$ cat src/rtl/control_pkg.sv
// Shared definitions for the registered, hazard-aware control stage.
// Holds opcode/funct values, ALU select encodings, control bundle bit
// offsets and the issue FSM state type. The optional forwarding build is
// selected with the CONTROL_FWD_EN macro in the files that import this package.
package control_pkg;

  localparam logic [5:0] OP_LW    = 6'd34;
  localparam logic [5:0] OP_SW    = 6'd35;
  localparam logic [5:0] OP_BNE   = 6'd36;
  localparam logic [5:0] OP_ADDI  = 6'd37;
  localparam logic [5:0] OP_ORI   = 6'd38;
  localparam logic [5:0] OP_JMP   = 6'd2;
  localparam logic [5:0] OP_RTYPE = 6'd12;

  localparam logic [5:0] FN_ADD = 6'd32;
  localparam logic [5:0] FN_SUB = 6'd34;
  localparam logic [5:0] FN_MUL = 6'd50;

  localparam logic [1:0] ALU_ADD = 2'b00;
  localparam logic [1:0] ALU_SUB = 2'b01;
  localparam logic [1:0] ALU_AND = 2'b10;
  localparam logic [1:0] ALU_OR  = 2'b11;

  // Bundle layout, LSB first:
  // jmpFlag, branchFlag, CS_WB_2, WR_mem, mux2_ALU, mul_Start, ALU_sel[1:0],
  // mux_immediate_or_regB, WR_regfile, rd, rt, rs
  localparam int BIT_JMP       = 0;
  localparam int BIT_BRANCH    = 1;
  localparam int BIT_CS_WB2    = 2;
  localparam int BIT_WR_MEM    = 3;
  localparam int BIT_MUX2_ALU  = 4;
  localparam int BIT_MUL_START = 5;
  localparam int BIT_ALU_LO    = 6;
  localparam int BIT_MUX_IMM   = 8;
  localparam int BIT_WR_REG    = 9;
  localparam int BIT_RD_LO     = 10;

  typedef enum logic {
    ST_RUN      = 1'b0,
    ST_MUL_BUSY = 1'b1
  } ctrl_state_e;

endpackage

$ cat src/rtl/control_decode.sv
// Purely combinational instruction decoder: 32-bit word in, control bundle
// and hazard-relevant attributes out. Undefined opcodes/functs produce the
// NOP bundle (only mux2_ALU set) and raise o_illegal. The o_isLoad output
// exists only when CONTROL_FWD_EN is defined.
module control_decode
  import control_pkg::*;
#(
  parameter int REG_W  = 5,
  parameter int CTRL_W = 3*REG_W+10
) (
  input  logic [31:0]       i_instr,
  output logic [CTRL_W-1:0] o_bundle,
  output logic              o_usesRs,
  output logic              o_usesRt,
  output logic              o_isWriter,
`ifdef CONTROL_FWD_EN
  output logic              o_isLoad,
`endif
  output logic              o_isMul,
  output logic              o_illegal
);

  logic [5:0]       w_opcode;
  logic [5:0]       w_funct;
  logic [REG_W-1:0] w_rs;
  logic [REG_W-1:0] w_rt;
  logic [REG_W-1:0] w_rd;
  logic [1:0]       w_aluSel;
  logic             w_wrReg;
  logic             w_muxImm;
  logic             w_mulStart;
  logic             w_mux2Alu;
  logic             w_wrMem;
  logic             w_csWb2;
  logic             w_branch;
  logic             w_jmp;
  logic             w_unusedShamt;

  assign w_opcode      = i_instr[31:26];
  assign w_funct       = i_instr[5:0];
  // The shamt field has no meaning for this instruction set.
  assign w_unusedShamt = ^i_instr[10:6];

  // Decode opcode/funct into control fields and source/destination usage.
  always_comb begin
    w_rs       = REG_W'(i_instr[25:21]);
    w_rt       = REG_W'(i_instr[20:16]);
    w_rd       = '0;
    w_aluSel   = ALU_ADD;
    w_wrReg    = 1'b0;
    w_muxImm   = 1'b0;
    w_mulStart = 1'b0;
    w_mux2Alu  = 1'b1;
    w_wrMem    = 1'b0;
    w_csWb2    = 1'b0;
    w_branch   = 1'b0;
    w_jmp      = 1'b0;
    o_usesRs   = 1'b0;
    o_usesRt   = 1'b0;
    o_isWriter = 1'b0;
    o_isMul    = 1'b0;
    o_illegal  = 1'b0;
    case (w_opcode)
      OP_LW: begin
        w_wrReg = 1'b1; w_muxImm = 1'b1; w_csWb2 = 1'b1;
        w_rd = w_rt; o_usesRs = 1'b1; o_isWriter = 1'b1;
      end
      OP_SW: begin
        w_wrMem = 1'b1; w_muxImm = 1'b1;
        o_usesRs = 1'b1; o_usesRt = 1'b1;
      end
      OP_BNE: begin
        w_aluSel = ALU_SUB; w_branch = 1'b1;
        o_usesRs = 1'b1; o_usesRt = 1'b1;
      end
      OP_ADDI: begin
        w_wrReg = 1'b1; w_muxImm = 1'b1;
        w_rd = w_rt; o_usesRs = 1'b1; o_isWriter = 1'b1;
      end
      OP_ORI: begin
        w_aluSel = ALU_OR; w_wrReg = 1'b1; w_muxImm = 1'b1;
        w_rd = w_rt; o_usesRs = 1'b1; o_isWriter = 1'b1;
      end
      OP_JMP: w_jmp = 1'b1;
      OP_RTYPE: begin
        w_rd = REG_W'(i_instr[15:11]);
        w_wrReg = 1'b1; o_usesRs = 1'b1; o_usesRt = 1'b1; o_isWriter = 1'b1;
        case (w_funct)
          FN_ADD: w_aluSel = ALU_ADD;
          FN_SUB: w_aluSel = ALU_SUB;
          FN_MUL: begin
            w_mux2Alu = 1'b0; w_mulStart = 1'b1; o_isMul = 1'b1;
          end
          default: o_illegal = 1'b1;
        endcase
      end
      default: o_illegal = 1'b1;
    endcase
    if (o_illegal) begin
      w_rs = '0; w_rt = '0; w_rd = '0; w_aluSel = ALU_ADD;
      w_wrReg = 1'b0; w_mulStart = 1'b0; w_mux2Alu = 1'b1;
      o_usesRs = 1'b0; o_usesRt = 1'b0; o_isWriter = 1'b0; o_isMul = 1'b0;
    end
  end

  assign o_bundle = {w_rs, w_rt, w_rd, w_wrReg, w_muxImm, w_aluSel, w_mulStart,
                     w_mux2Alu, w_wrMem, w_csWb2, w_branch, w_jmp};

`ifdef CONTROL_FWD_EN
  assign o_isLoad = w_csWb2;
`endif

endmodule

$ cat src/rtl/control_pipe.sv
// Registered control stage: valid/ready intake from fetch, decode, and a
// one-cycle registered issue of the control bundle to execute. Adds RAW
// stalling against a write-back scoreboard, multiplier occupancy and
// post-jump/taken-branch squashing. Defining CONTROL_FWD_EN lets ALU results
// forward (fwd_a/fwd_b ports) so only load and mul results stall.
module control_pipe
  import control_pkg::*;
#(
  parameter  int REG_W       = 5,
  parameter  int MUL_LATENCY = 4,
  parameter  int SB_DEPTH    = 3,
  parameter  int FLUSH_SLOTS = 1,
  localparam int CTRL_W      = 3*REG_W+10,
  localparam int FWD_W       = $clog2(SB_DEPTH+1)
) (
  input  logic              clk,
  input  logic              rst_n,
  input  logic              instr_valid,
  input  logic [31:0]       instr,
  output logic              instr_ready,
  input  logic              br_taken,
  output logic              ctrl_valid,
  output logic [CTRL_W-1:0] ctrl_bus,
  output logic              stall,
  output logic              illegal
`ifdef CONTROL_FWD_EN
  ,
  output logic [FWD_W-1:0]  fwd_a,
  output logic [FWD_W-1:0]  fwd_b
`endif
);

  localparam int MUL_CNT_W = $clog2(MUL_LATENCY+1);
  localparam int FLUSH_W   = 2;

  logic [CTRL_W-1:0]    w_decBundle;
  logic                 w_decUsesRs;
  logic                 w_decUsesRt;
  logic                 w_decWriter;
  logic                 w_decMul;
  logic                 w_decIllegal;
  logic [REG_W-1:0]     w_rs;
  logic [REG_W-1:0]     w_rt;
  logic [REG_W-1:0]     w_rd;
  logic                 w_srcRsLive;
  logic                 w_srcRtLive;
  logic                 w_hazard;
  logic                 w_flushing;
  logic                 w_accept;
  logic                 w_issue;
  logic                 w_mulBusy;
  ctrl_state_e          r_state;
  ctrl_state_e          w_nextState;
  logic [MUL_CNT_W-1:0] r_mulCnt;
  logic [FLUSH_W-1:0]   r_flushCnt;
  logic                 r_sbValid [SB_DEPTH];
  logic [REG_W-1:0]     r_sbDest  [SB_DEPTH];
  logic                 r_ctrlValid;
  logic [CTRL_W-1:0]    r_ctrlBus;
  logic                 r_illegal;
`ifdef CONTROL_FWD_EN
  logic                 w_decLoad;
  logic                 r_sbLoad  [SB_DEPTH];
  logic                 r_sbMul   [SB_DEPTH];
  logic                 w_stallA;
  logic                 w_stallB;
  logic [FWD_W-1:0]     w_fwdA;
  logic [FWD_W-1:0]     w_fwdB;
  logic [FWD_W-1:0]     r_fwdA;
  logic [FWD_W-1:0]     r_fwdB;
`endif

  control_decode #(.REG_W(REG_W), .CTRL_W(CTRL_W)) u_decode (
    .i_instr    (instr),
    .o_bundle   (w_decBundle),
    .o_usesRs   (w_decUsesRs),
    .o_usesRt   (w_decUsesRt),
    .o_isWriter (w_decWriter),
`ifdef CONTROL_FWD_EN
    .o_isLoad   (w_decLoad),
`endif
    .o_isMul    (w_decMul),
    .o_illegal  (w_decIllegal)
  );

  assign w_rs        = w_decBundle[BIT_RD_LO+2*REG_W +: REG_W];
  assign w_rt        = w_decBundle[BIT_RD_LO+REG_W +: REG_W];
  assign w_rd        = w_decBundle[BIT_RD_LO +: REG_W];
  assign w_srcRsLive = w_decUsesRs && (w_rs != '0);
  assign w_srcRtLive = w_decUsesRt && (w_rt != '0);

  // Compare live sources against in-flight writers; the youngest match decides.
  always_comb begin
    w_hazard = 1'b0;
`ifdef CONTROL_FWD_EN
    w_stallA = 1'b0;
    w_stallB = 1'b0;
    w_fwdA   = '0;
    w_fwdB   = '0;
    for (int i = SB_DEPTH-1; i >= 0; i--) begin
      if (r_sbValid[i] && w_srcRsLive && (r_sbDest[i] == w_rs)) begin
        w_stallA = r_sbLoad[i] || r_sbMul[i];
        w_fwdA   = w_stallA ? '0 : FWD_W'(i+1);
      end
      if (r_sbValid[i] && w_srcRtLive && (r_sbDest[i] == w_rt)) begin
        w_stallB = r_sbLoad[i] || r_sbMul[i];
        w_fwdB   = w_stallB ? '0 : FWD_W'(i+1);
      end
    end
    w_hazard = w_stallA || w_stallB;
`else
    for (int i = 0; i < SB_DEPTH; i++) begin
      if (r_sbValid[i] && ((w_srcRsLive && (r_sbDest[i] == w_rs)) ||
                           (w_srcRtLive && (r_sbDest[i] == w_rt))))
        w_hazard = 1'b1;
    end
`endif
  end

  assign w_flushing  = (r_flushCnt != '0);
  assign stall       = w_mulBusy || (instr_valid && w_hazard && !w_flushing);
  assign instr_ready = !stall;
  assign w_accept    = instr_valid && instr_ready;
  assign w_issue     = w_accept && !w_flushing;

  // Issue FSM state register.
  always_ff @(posedge clk or negedge rst_n) begin
    if (!rst_n) r_state <= ST_RUN;
    else        r_state <= w_nextState;
  end

  // Next state: enter MUL_BUSY on an issued mul, leave when the count expires.
  always_comb begin
    w_nextState = r_state;
    case (r_state)
      ST_RUN:      if (w_issue && w_decMul) w_nextState = ST_MUL_BUSY;
      ST_MUL_BUSY: if (r_mulCnt == MUL_CNT_W'(1)) w_nextState = ST_RUN;
      default:     w_nextState = ST_RUN;
    endcase
  end

  // FSM output: the multiplier blocks issue while busy.
  always_comb begin
    w_mulBusy = (r_state == ST_MUL_BUSY);
  end

  // Multiplier occupancy counter.
  always_ff @(posedge clk or negedge rst_n) begin
    if (!rst_n)
      r_mulCnt <= '0;
    else if ((r_state == ST_RUN) && w_issue && w_decMul)
      r_mulCnt <= MUL_CNT_W'(MUL_LATENCY);
    else if (r_state == ST_MUL_BUSY)
      r_mulCnt <= r_mulCnt - MUL_CNT_W'(1);
  end

  // Flush slot counter: loaded by jmp issue or taken branch, spent per accept.
  always_ff @(posedge clk or negedge rst_n) begin
    if (!rst_n)
      r_flushCnt <= '0;
    else if (br_taken || (w_issue && w_decBundle[BIT_JMP]))
      r_flushCnt <= FLUSH_W'(FLUSH_SLOTS);
    else if (w_accept && w_flushing)
      r_flushCnt <= r_flushCnt - FLUSH_W'(1);
  end

  // Write-back scoreboard shifts every cycle; only issued writers enter.
  always_ff @(posedge clk or negedge rst_n) begin
    if (!rst_n) begin
      for (int i = 0; i < SB_DEPTH; i++) begin
        r_sbValid[i] <= 1'b0;
        r_sbDest[i]  <= '0;
`ifdef CONTROL_FWD_EN
        r_sbLoad[i]  <= 1'b0;
        r_sbMul[i]   <= 1'b0;
`endif
      end
    end else begin
      r_sbValid[0] <= w_issue && w_decWriter;
      r_sbDest[0]  <= (w_issue && w_decWriter) ? w_rd : '0;
`ifdef CONTROL_FWD_EN
      r_sbLoad[0]  <= w_issue && w_decWriter && w_decLoad;
      r_sbMul[0]   <= w_issue && w_decWriter && w_decMul;
`endif
      for (int i = 1; i < SB_DEPTH; i++) begin
        r_sbValid[i] <= r_sbValid[i-1];
        r_sbDest[i]  <= r_sbDest[i-1];
`ifdef CONTROL_FWD_EN
        r_sbLoad[i]  <= r_sbLoad[i-1];
        r_sbMul[i]   <= r_sbMul[i-1];
`endif
      end
    end
  end

  // Registered issue to execute; squashed or absent words become bubbles.
  always_ff @(posedge clk or negedge rst_n) begin
    if (!rst_n) begin
      r_ctrlValid <= 1'b0;
      r_ctrlBus   <= '0;
      r_illegal   <= 1'b0;
`ifdef CONTROL_FWD_EN
      r_fwdA      <= '0;
      r_fwdB      <= '0;
`endif
    end else begin
      r_ctrlValid <= w_issue;
      r_ctrlBus   <= w_issue ? w_decBundle : '0;
      r_illegal   <= w_issue && w_decIllegal;
`ifdef CONTROL_FWD_EN
      r_fwdA      <= w_issue ? w_fwdA : '0;
      r_fwdB      <= w_issue ? w_fwdB : '0;
`endif
    end
  end

  assign ctrl_valid = r_ctrlValid;
  assign ctrl_bus   = r_ctrlBus;
  assign illegal    = r_illegal;
`ifdef CONTROL_FWD_EN
  assign fwd_a      = r_fwdA;
  assign fwd_b      = r_fwdB;
`endif

endmodule
$ cat config.mk
export PLATFORM = ihp-sg13g2
export DESIGN_NAME = control_pipe
export DESIGN_NICKNAME = d
export VERILOG_FILES = /design/src/rtl/control_pkg.sv /design/src/rtl/control_decode.sv /design/src/rtl/control_pipe.sv
export SDC_FILE = /design/constraint.sdc
export NUM_CORES = 1
export LEC_CHECK = 0
export ABC_AREA = 1
export ABC_CLOCK_PERIOD_IN_PS = 2450
export BUFFER_PORTS_ARGS = -buffer_cell sg13g2_buf_2
export CELL_PAD_IN_SITES_DETAIL_PLACEMENT = 1
export CELL_PAD_IN_SITES_GLOBAL_PLACEMENT = 2
export CORE_ASPECT_RATIO = 0.7
export CORE_UTILIZATION = 35
export DETAILED_ROUTE_END_ITERATION = 12
export PLACE_DENSITY = 0.81
export RECOVER_POWER = 25
export SYNTH_ARGS = -nofsm -noshare
export SYNTH_HDL_FRONTEND = slang
export SYNTH_HIERARCHICAL = 1
export SYNTH_SLANG_ARGS = --single-unit
$ cat constraint.sdc
create_clock -name clk -period 2.45 [get_ports clk]
set_input_delay 0.1225 -clock clk [delete_from_list [all_inputs] [get_ports clk]]
set_output_delay 0.1225 -clock clk [all_outputs]
set_load 0.02 [all_outputs]
==> impl_metrics.yaml, run 1 <==
outcome:
  status: "completed"
timing:
  drv_slew: 0
  fmax_mhz: 473.3
  hold_viol: 0
  drv_fanout: 0
  period_needed_ns: 2.113
  fin_crit_sh_pct: 86.23
  skew_ns: 0.006718
  slew_headroom_pct: 90.49
  grt_setup_unrepaired: "no"
  worst_pin_slew_ns: 0.2384
  setup_viol: 0
  setup_tns_ns: 0
finish:
  final_cell_mix: "buf_2, dfrbpq_1, nand2_1"
  n_antenna_cell: 0
  final_common_cell: "buf_2"
  fin_cells: 388
  syn_to_final_growth_pct: 21.25
  nets: 421
  utilization_pct: 45.04
  drive_gt1_share_pct: 24.74
cts:
  clock_sinks: 51
  clk_pin_slew_worst_paths_ns: 0.05
  cts_tree: "done"
  clkLatencyLatePin_ns: 0.24
  clockRootBuffer: "buf_4"
  clk_path_buf_depth: 2
  cts_max_level: 3
  cts_buffers: 9
synth:
  syn_area_um2: 4594
  ys_seq_elements: 51
  synth_cell_type_count: 24
  syn_avg_cell_area_um2: 15.95
  synthesis.nets: 324
  yosys_warnings: 4
  seq_area_frac_synth_pct: 54.38
  syn_inst: 288
placement:
  portBuffers: 59
  place_inst: 372
  dp_hpwl_um: 7670
  gp_congestion: 0.5105
pwr:
  clkPwrFrac_pct: 19.9
  leakagePower_nw: 413.4
  ir_worst_vdd_uv: 2579
  combinationalPowerShare_pct: 9.3
  switchingPower_mw: 0.2746
  power_frac_seq_pct: 70.9
  switching_share_pct: 16.68
  power_density_nw_per_um2: 295.6
  p_int_mw: 1.372
floorplan:
  io_pins: 65
  initial_core_util_pct: 37.15
  die_x_um: 171.9
  die-area_um2: 22500
  fp.coreArea_um2: 12370
  die-height_um: 130.9
  placementRows: 24
  tapCellCount: 0
global_route:
  grt_pass1_vias: 2219
  overflow: 0
  track_usage_pct: 5.876
  grt_max_degree: 9
  grt_pass1_wl_um: 14900
  antenna_found_initial: 0
critical_path:
  slowest_delay_ns: 0.14
  worstSetupStartpoint: "instr[26]"
  end_kind: "output port"
  worstPathArrival_ns: 1.99
  crit_path_start_kind: "primary input"
  critPathTopFamily: "simple AND/OR/NAND/NOR gates"
  cp_data_required_time_ns: 2.33
  cp_num_buf_inv: 10
  path_max_fanout: 5
  crit_type: "primary input to output port"
  cpMostUsedCell: "nand2_1"
  reg2reg_from: "r_sbDest[6]$_DFF_PN0_"
  cp_slowest_cell: "nand3_1"
routing:
  first_pass_iters: 3
  drt_iter0_drc: 75
  drc: 0
  antenna_left: 0
  wire_per_inst_um: 23.96
  viasPerCell: 5.149
  totalWireLength_um: 9296
  vias: 1998
hold_path:
  min_path_type: "primary input to flop"
  hold_start: "instr[14]"
job:
  cap_violations: 0
-- worst paths after layout --
path,endpoint,slack [ns],depth (start not counted)
worst max register to register,ctrl_bus[3]$_DFF_PN0_,1.13,12
max in group asynchronous,ctrl_bus[6]$_DFF_PN0_,1.55,4
worst max-delay path,stall,0.34,26
worst min register to register,r_sbValid[0]$_DFF_PN0_,0.21,0
worst min-delay path,r_sbDest[13]$_DFF_PN0_,0.14,5
min in group asynchronous,r_sbDest[11]$_DFF_PN0_,0.17,1
-- worst min-delay path, delay by kind of cell --
family | cells | cell delay (ns)
buffers and inverters | 2 | 0.10
and+or+nand+nor | 3 | 0.13
-- metrics by stage --
stage / total power [mW] / hold WS [ns] / setup WS, ns / area, µm²
floorplan: 1.263 / 0.1832 / 0.4731 / 4594
global placement: 1.332 / 0.1938 / 0.1504 / 5376
detailed placement: 1.337 / 0.1965 / 0.03958 / 5376
CTS: 1.661 / 0.09310 / 0.1375 / 5550
global route: 1.713 / 0.1206 / 0.03967 / 5570
finish: 1.647 / 0.1395 / 0.3373 / 5570
-- cells in the mapped netlist (all sizes together) --
master  instances  area share, %
nor2           37            6.2
nor3            7            1.4
nand2          43            7.1
buf            12            2.5
nand4           2           0.47
inv            36            4.5
dfrbpq         51             54
nand2b          5           0.99
nand3          23            4.5
nor4            1           0.24
xor2           21            6.6
xnor2           9            2.8
o21ai           2           0.39
a21oi           5            1.1
nor2b          34            6.8
-- sequential cells by signal (all words and copies together) (netlist names) --
| name | count |
|---|---|
| r_state | 1 |
| r_flushCnt | 2 |
| ctrl_valid | 1 |
| r_sbDest | 15 |
| illegal | 1 |
| ctrl_bus | 25 |
| r_mulCnt | 3 |
| r_sbValid | 3 |
-- area by class of cell --
class / instances / area [µm²]
Sequential cell: 51 / 2498
Multi-Input combinational cell: 189 / 1784
Inverter: 36 / 205.0
Clock inverter: 5 / 27.22
Fill cell: 885 / 6797
Clock buffer: 9 / 130.6
Timing Repair Buffer: 98 / 925.3
-- per-layer routing --
metal / vias up / wire length, µm / GRT usage, %
Metal2: 880 / 5047 / 14.17
Metal3: 6 / 4217 / 9.732
Metal4: 0 / 31 / 0
Metal1: 1112 / - / -
Metal5: - / 0 / 0
-- cell families after synthesis --
logic type	Yosys count	synth area share, %
AOI/OAI and AO/OA	7	1.501
xor gates and xnor gates	30	9.479
buffers and inverters	48	6.951
DFF	51	54.38
and+or+nand+nor	152	27.69
-- power groups by stage --
stage | registers [mW] | clock network, mW | logic (mW)
CTS | 1.17 | 0.339 | 0.155
global placement | 1.18 | 0 | 0.149
global route | 1.17 | 0.374 | 0.172
detailed placement | 1.18 | 0 | 0.153
finish | 1.17 | 0.327 | 0.153
floorplan | 1.19 | 0 | 0.0757
-- what timing repair did --
item	CTS	global route
hold buffers	1	0
setup buffers	0	1
gates resized for setup	0	2
endpoints found under the hold margin	1	0
setup endpoints to repair	0	2
(Power assumes the default switching activity.)
==> run 2, diff against run 1 <==
--- a/config.mk
+++ b/config.mk
@@ -8,9 +8,11 @@
 export ABC_AREA = 1
 export ABC_CLOCK_PERIOD_IN_PS = 2450
 export BUFFER_PORTS_ARGS = -buffer_cell sg13g2_buf_2
+export CAP_MARGIN = 20
 export CELL_PAD_IN_SITES_DETAIL_PLACEMENT = 1
 export CELL_PAD_IN_SITES_GLOBAL_PLACEMENT = 2
 export CORE_ASPECT_RATIO = 0.7
+export CORE_MARGIN = 20
 export CORE_UTILIZATION = 35
 export DETAILED_ROUTE_END_ITERATION = 12
 export PLACE_DENSITY = 0.81
==> run 2 against run 1 <==
- global-route usage decreased by 0.28 points
- setup slack got worse by 0.087 ns
- first-iteration DRC count decreased by 15%
- critical path type unchanged
- sequential power about the same
- sequential cell count unchanged
- critical path depth decreased by 1
- via count decreased by 2.6%
- largest cell class unchanged
- die area increased by 6.8%
- sequential share of layout area increased by 0.43 points
==> impl_metrics.yaml, run 2 (synthesized netlist as in run 1, its figures left out) <==
floorplan:
  fp.coreArea_um2: 12370
  die-area_um2: 24040
  placementRows: 24
  io_pins: 65
  initial_core_util_pct: 37.15
  die-height_um: 135.9
  die_x_um: 176.9
  tapCellCount: 0
pwr:
  power_mw: 1.646
  ir_worst_vdd_uv: 1788
  power_density_nw_per_um2: 298.3
  leakagePower_nw: 419.5
timing:
  grt_setup_unrepaired: "no"
  skew_ns: 0.004071
  worst_pin_slew_ns: 0.2270
  whs_ns: 0.1329
  hold_viol: 0
  drv_fanout: 0
  fin_crit_sh_pct: 89.80
  worst_slack_ns: 0.2500
  setup_viol: 0
  period_needed_ns: 2.200
  setup_tns_ns: 0
  drv_slew: 0
  fmax_mhz: 454.5
  slew_headroom_pct: 90.95
finish:
  largest_register_ffs: 25
  final_cell_mix: "buf_2, dfrbpq_1, nand2_1"
  ff_latch_area_um2: 2498
  nets: 414
  n_antenna_cell: 0
  final_common_cell: "buf_2"
  multiInputGateArea_um2: 1787
  fin_cells: 381
  syn_to_final_growth_pct: 20.10
  drive_gt1_share_pct: 24.41
  fillers: 881
placement:
  place_inst: 365
  dp_hpwl_um: 7923
  gp_congestion: 0.5111
  post-place-ws_ns: 0.1018
  portBuffers: 59
routing:
  viasPerCell: 5.110
  drt_iter0_drc: 64
  vias: 1947
  first_pass_iters: 4
  drc: 0
  antenna_left: 0
  totalWireLength_um: 9495
  wire_per_inst_um: 24.92
critical_path:
  ff2ff_setup_slack_ns: 1.12
  reg2reg_from: "r_sbDest[1]$_DFF_PN0_"
  worstPathArrival_ns: 2.08
  r2r_cells: 13
  r2r_end: "ctrl_bus[22]$_DFF_PN0_"
  crit_type: "primary input to output port"
  cp_data_required_time_ns: 2.33
  crit_path_start_kind: "primary input"
  path_max_fanout: 7
  end_kind: "output port"
cts:
  cts_buffers: 9
  clkLatencyLatePin_ns: 0.24
  cts_tree: "done"
  clk_path_buf_depth: 2
  clock_sinks: 51
  clockRootBuffer: "buf_4"
  cts_max_level: 3
  clk_pin_slew_worst_paths_ns: 0.05
global_route:
  gr-usage-metal2_pct: 13.56
  grt_pass1_vias: 2213
  overflow: 0
  grt_max_degree: 9
  track_usage_pct: 5.596
  metal3_usage_pct: 9.371
  busiest_layer: "Metal2"
  grt_pass1_wl_um: 14690
  grtUsagemetal4_pct: 0
  antenna_found_initial: 0
outcome:
  status: "completed"
hold_path:
  min_path_type: "primary input to async pin"
job:
  cap_violations: 0
run 2: changes by cell type in the layout (fill, tap and decap cells not counted):
cell     delta
buf_8       -2
buf_16      +1
nor2b_1     -1
buf_2       -2
buf_1       -3
buf_4       -1
nor2b_2     +1
run 2: worst max path at each step:
| stage | start | to | slack (ns) | cells past startpoint |
|---|---|---|---|---|
| floorplan | instr[26] | ctrl_bus[17]$_DFF_PN0_ | 0.47 | 20 |
| global placement | instr[26] | ctrl_bus[17]$_DFF_PN0_ | 0.14 | 26 |
| detailed placement | instr[26] | ctrl_bus[22]$_DFF_PN0_ | 0.10 | 26 |
| CTS | instr[26] | stall | 0.22 | 25 |
| global route | instr[27] | stall | 0.01 | 26 |
| finish | instr[26] | stall | 0.25 | 25 |
run 2: layer usage:
metal	routed length [µm]	vias up	part of all wire, %
Metal1	-	1101	-
Metal2	5162	841	54
Metal3	4310	5	45
Metal4	22	0	0.23
Metal5	0	-	0
run 2: per-stage QoR:
stage	utilization (%)	area, µm²
2_1_floorplan	-	4594
3_3_place_gp	43.02	5320
3_5_place_dp	43.02	5320
4_1_cts	44.42	5494
5_1_grt	44.62	5518
6_report	44.62	5518
run 2: final cells by class:
type                       instances  share of cell area [%]
inverter                          36                   3.716
clock buffer                       9                   2.368
clock inverter                     5                  0.4933
multi-input combinational        189                   32.39
timing repair buffer              91                   15.75
sequential                        51                   45.28
run 2: critical path, stage by stage:
cell     delay [ns]
buf_2          0.07
nor2_2         0.08
nand3_1        0.10
buf_4          0.11
inv_4          0.03
nand2_2        0.06
nand2_2        0.06
nand3_1        0.13
inv_2          0.12
buf_8          0.11
nor2b_1        0.04
buf_2          0.13
nor2_2         0.08
nor2b_1        0.10
nor2b_1        0.06
nand3_1        0.05
nand2_1        0.08
nand2_1        0.06
nand2_1        0.08
nor2b_2        0.08
inv_1          0.05
a21oi_2        0.08
buf_1          0.10
inv_1          0.03
buf_2          0.09
run 2: power by group:
| part | total [mW] | internal (mW) | switching, mW |
|---|---|---|---|
| registers | 1.17 | 1.16 | 0.00961 |
| clock network | 0.326 | 0.142 | 0.184 |
| logic | 0.153 | 0.0727 | 0.0801 |
| total | 1.65 | 1.37 | 0.273 |
run 2: repair_timing:
| item | 4_1_cts | 5_1_grt |
|---|---|---|
| gates resized for setup | 0 | 3 |
| endpoints found under the hold margin | 1 | 0 |
| setup buffers | 0 | 1 |
| hold buffers | 1 | 0 |
| endpoints found under the setup margin | 0 | 1 |
==> run 3, diff against run 2 <==
--- a/config.mk
+++ b/config.mk
@@ -13,11 +13,10 @@
 export CELL_PAD_IN_SITES_GLOBAL_PLACEMENT = 2
 export CORE_ASPECT_RATIO = 0.7
 export CORE_MARGIN = 20
-export CORE_UTILIZATION = 35
+export CORE_UTILIZATION = 34
 export DETAILED_ROUTE_END_ITERATION = 12
 export PLACE_DENSITY = 0.81
 export RECOVER_POWER = 25
 export SYNTH_ARGS = -nofsm -noshare
 export SYNTH_HDL_FRONTEND = slang
-export SYNTH_HIERARCHICAL = 1
 export SYNTH_SLANG_ARGS = --single-unit
==> run 3 against run 2 <==
- combinational power is 25% lower
- largest power group unchanged
- critical endpoint is now instr_ready
- die area is 5.9% lower
- sequential cell count is 6 lower
- setup slack better by 0.048 ns
==> impl_metrics.yaml, run 3 <==
placement:
  gp_congestion: 0.5333
  portBuffers: 59
  dp_hpwl_um: 7122
synth:
  ys_seq_elements: 45
  seq_area_frac_synth_pct: 53.69
  yosysMostFrequentCell: "dfrbpq_1"
  synthesis.nets: 291
  netlist_top_cells_area: "dfrbpq_1, xnor2_1, nand2_1"
  synth_top_area_share_pct: 53.69
  yosys.area.top_type: "dfrbpq_1"
  syn_avg_cell_area_um2: 16.10
  synth-main-ff-cell: "dfrbpq_1"
  ys_top_cells_by_count: "dfrbpq_1, nand2_1, nor2_1"
  syn_inst: 255
  syn_area_um2: 4106
  yosys_warnings: 1
  synth_cell_type_count: 27
critical_path:
  worstPathArrival_ns: 2.03
  cpMostUsedCell: "nand2_1"
  ff2ff_setup_slack_ns: 1.05
  path_cells: "buf_2, inv_1, nor2_1, nand3_1, nand3_1, nand2_2, nand3_1, buf_4, buf_1, nand2_1, nand2_1, nor2_2, nor2_1, nand3_1, nand2_1, nand2_1, nor2b_2, nand2b_1, nand2_1, inv_1, buf_2"
  crit_type: "primary input to output port"
  crit_path_start_kind: "primary input"
  end_kind: "output port"
  reg2reg_from: "r_sbDest[5]$_DFF_PN0_"
  cp_slowest_cell: "nand2_1"
  r2r_end: "ctrl_bus[7]$_DFF_PN0_"
  slowest_delay_ns: 0.22
  cp_data_required_time_ns: 2.33
  r2r_cells: 14
  path_max_fanout: 6
finish:
  fillers: 837
  largest_register_ffs: 20
  syn_to_final_growth_pct: 17.59
  final_cell_mix: "buf_2, dfrbpq_1, nand2_1"
  utilization_pct: 42.38
  nets: 371
  drive_gt1_share_pct: 25.00
  n_antenna_cell: 0
  final_common_cell: "buf_2"
timing:
  fin_crit_sh_pct: 87.84
  drv_fanout: 0
  fmax_mhz: 464.7
  setup_tns_ns: 0
  hold_viol: 0
  skew_ns: 0.007482
  period_needed_ns: 2.152
  slew_headroom_pct: 91.54
  grt_setup_unrepaired: "no"
  setup_viol: 0
  drv_slew: 0
  worst_pin_slew_ns: 0.2121
global_route:
  grt_pass1_wl_um: 13180
  grt_pass1_vias: 2007
  track_usage_pct: 5.333
  antenna_found_initial: 0
  grt_max_degree: 9
  overflow: 0
cts:
  clk_path_buf_depth: 2
  clockRootBuffer: "buf_4"
  clk_pin_slew_worst_paths_ns: 0.04
  cts_max_level: 3
  clock_sinks: 45
  holdBufCountCts: 0
  postCtsSetupRepairBufs: 0
  clkLatencyLatePin_ns: 0.23
  cts_buffers: 9
  cts_resized: 0
  cts_tree: "done"
outcome:
  status: "completed"
routing:
  first_pass_iters: 4
  drc: 0
  antenna_left: 0
  viasPerCell: 5.348
  drt_iter0_drc: 78
  vias: 1797
  wire_per_inst_um: 25.24
  totalWireLength_um: 8482
floorplan:
  die-height_um: 131.9
  initial_core_util_pct: 36.04
  die-area_um2: 22610
  tapCellCount: 0
  placementRows: 23
  fp.coreArea_um2: 11390
  die_x_um: 171.3
  io_pins: 65
pwr:
  leakagePower_nw: 398.2
  power_density_nw_per_um2: 295.2
  power_mw: 1.425
  ir_worst_vdd_uv: 1916
hold_path:
  min_path_type: "primary input to flop"
  hold_start: "br_taken"
  min_path_cells: 2
  min_to: "r_flushCnt[1]$_DFFE_PN0P_"
job:
  cap_violations: 0
## run 3: layer usage
metal	routed length, µm	vias to the layer above	global-route usage [%]
Metal1	-	992	-
Metal2	4445	793	12.41
Metal3	3962	12	9.226
Metal4	74	0	0
Metal5	0	-	0
## run 3: cells by family after synthesis
| logic type | synth area share, % |
|---|---|
| simple gates | 26.91 |
| compound gates | 2.825 |
| buf+inv | 6.673 |
| flops | 53.69 |
| xor+xnor | 9.899 |
## run 3: through the flow
step	worst slack, ns	std cells	hold slack (ns)	area [µm²]
global placement	0.1362	324	0.1954	4683
CTS	0.2487	336	0.01250	4830
finish	0.2980	336	0.02393	4828
detailed placement	0.07257	324	0.2032	4683
floorplan	0.6955	255	0.1832	4106
global route	0.03002	336	0.0004861	4828
## run 3: power breakdown
| part | internal, mW | switching, mW |
|---|---|---|
| Combinational | 0.0479 | 0.0670 |
| Sequential | 1.01 | 0.00478 |
| Clock | 0.139 | 0.158 |
## run 3: worst max path at each step
stage,from,to,cells after the start
final,instr[31],instr_ready,21
after global routing,instr[31],instr_ready,21
after CTS,instr[31],instr_ready,21
after detailed placement,instr[26],r_mulCnt[1]$_DFFE_PN0P_,22
after global placement,instr[30],r_mulCnt[0]$_DFFE_PN0P_,22
after floorplan,instr[30],r_sbDest[10]$_DFF_PN0_,22
## run 3: worst max-delay path: cells and delay by family
kind,cells,cell delay [ns]
AND/OR/NAND/NOR,15,1.44
buffers and inverters,6,0.48
## run 3: final cells by class
| type | count | area, µm² | area share (%) |
|---|---|---|---|
| Timing Repair Buffer | 79 | 711.2 | 14.73 |
| Clock inverter | 3 | 16.33 | 0.3382 |
| Multi-Input combinational cell | 175 | 1628 | 33.71 |
| Clock buffer | 9 | 130.6 | 2.706 |
| Sequential cell | 45 | 2205 | 45.66 |
| Inverter | 25 | 137.9 | 2.856 |
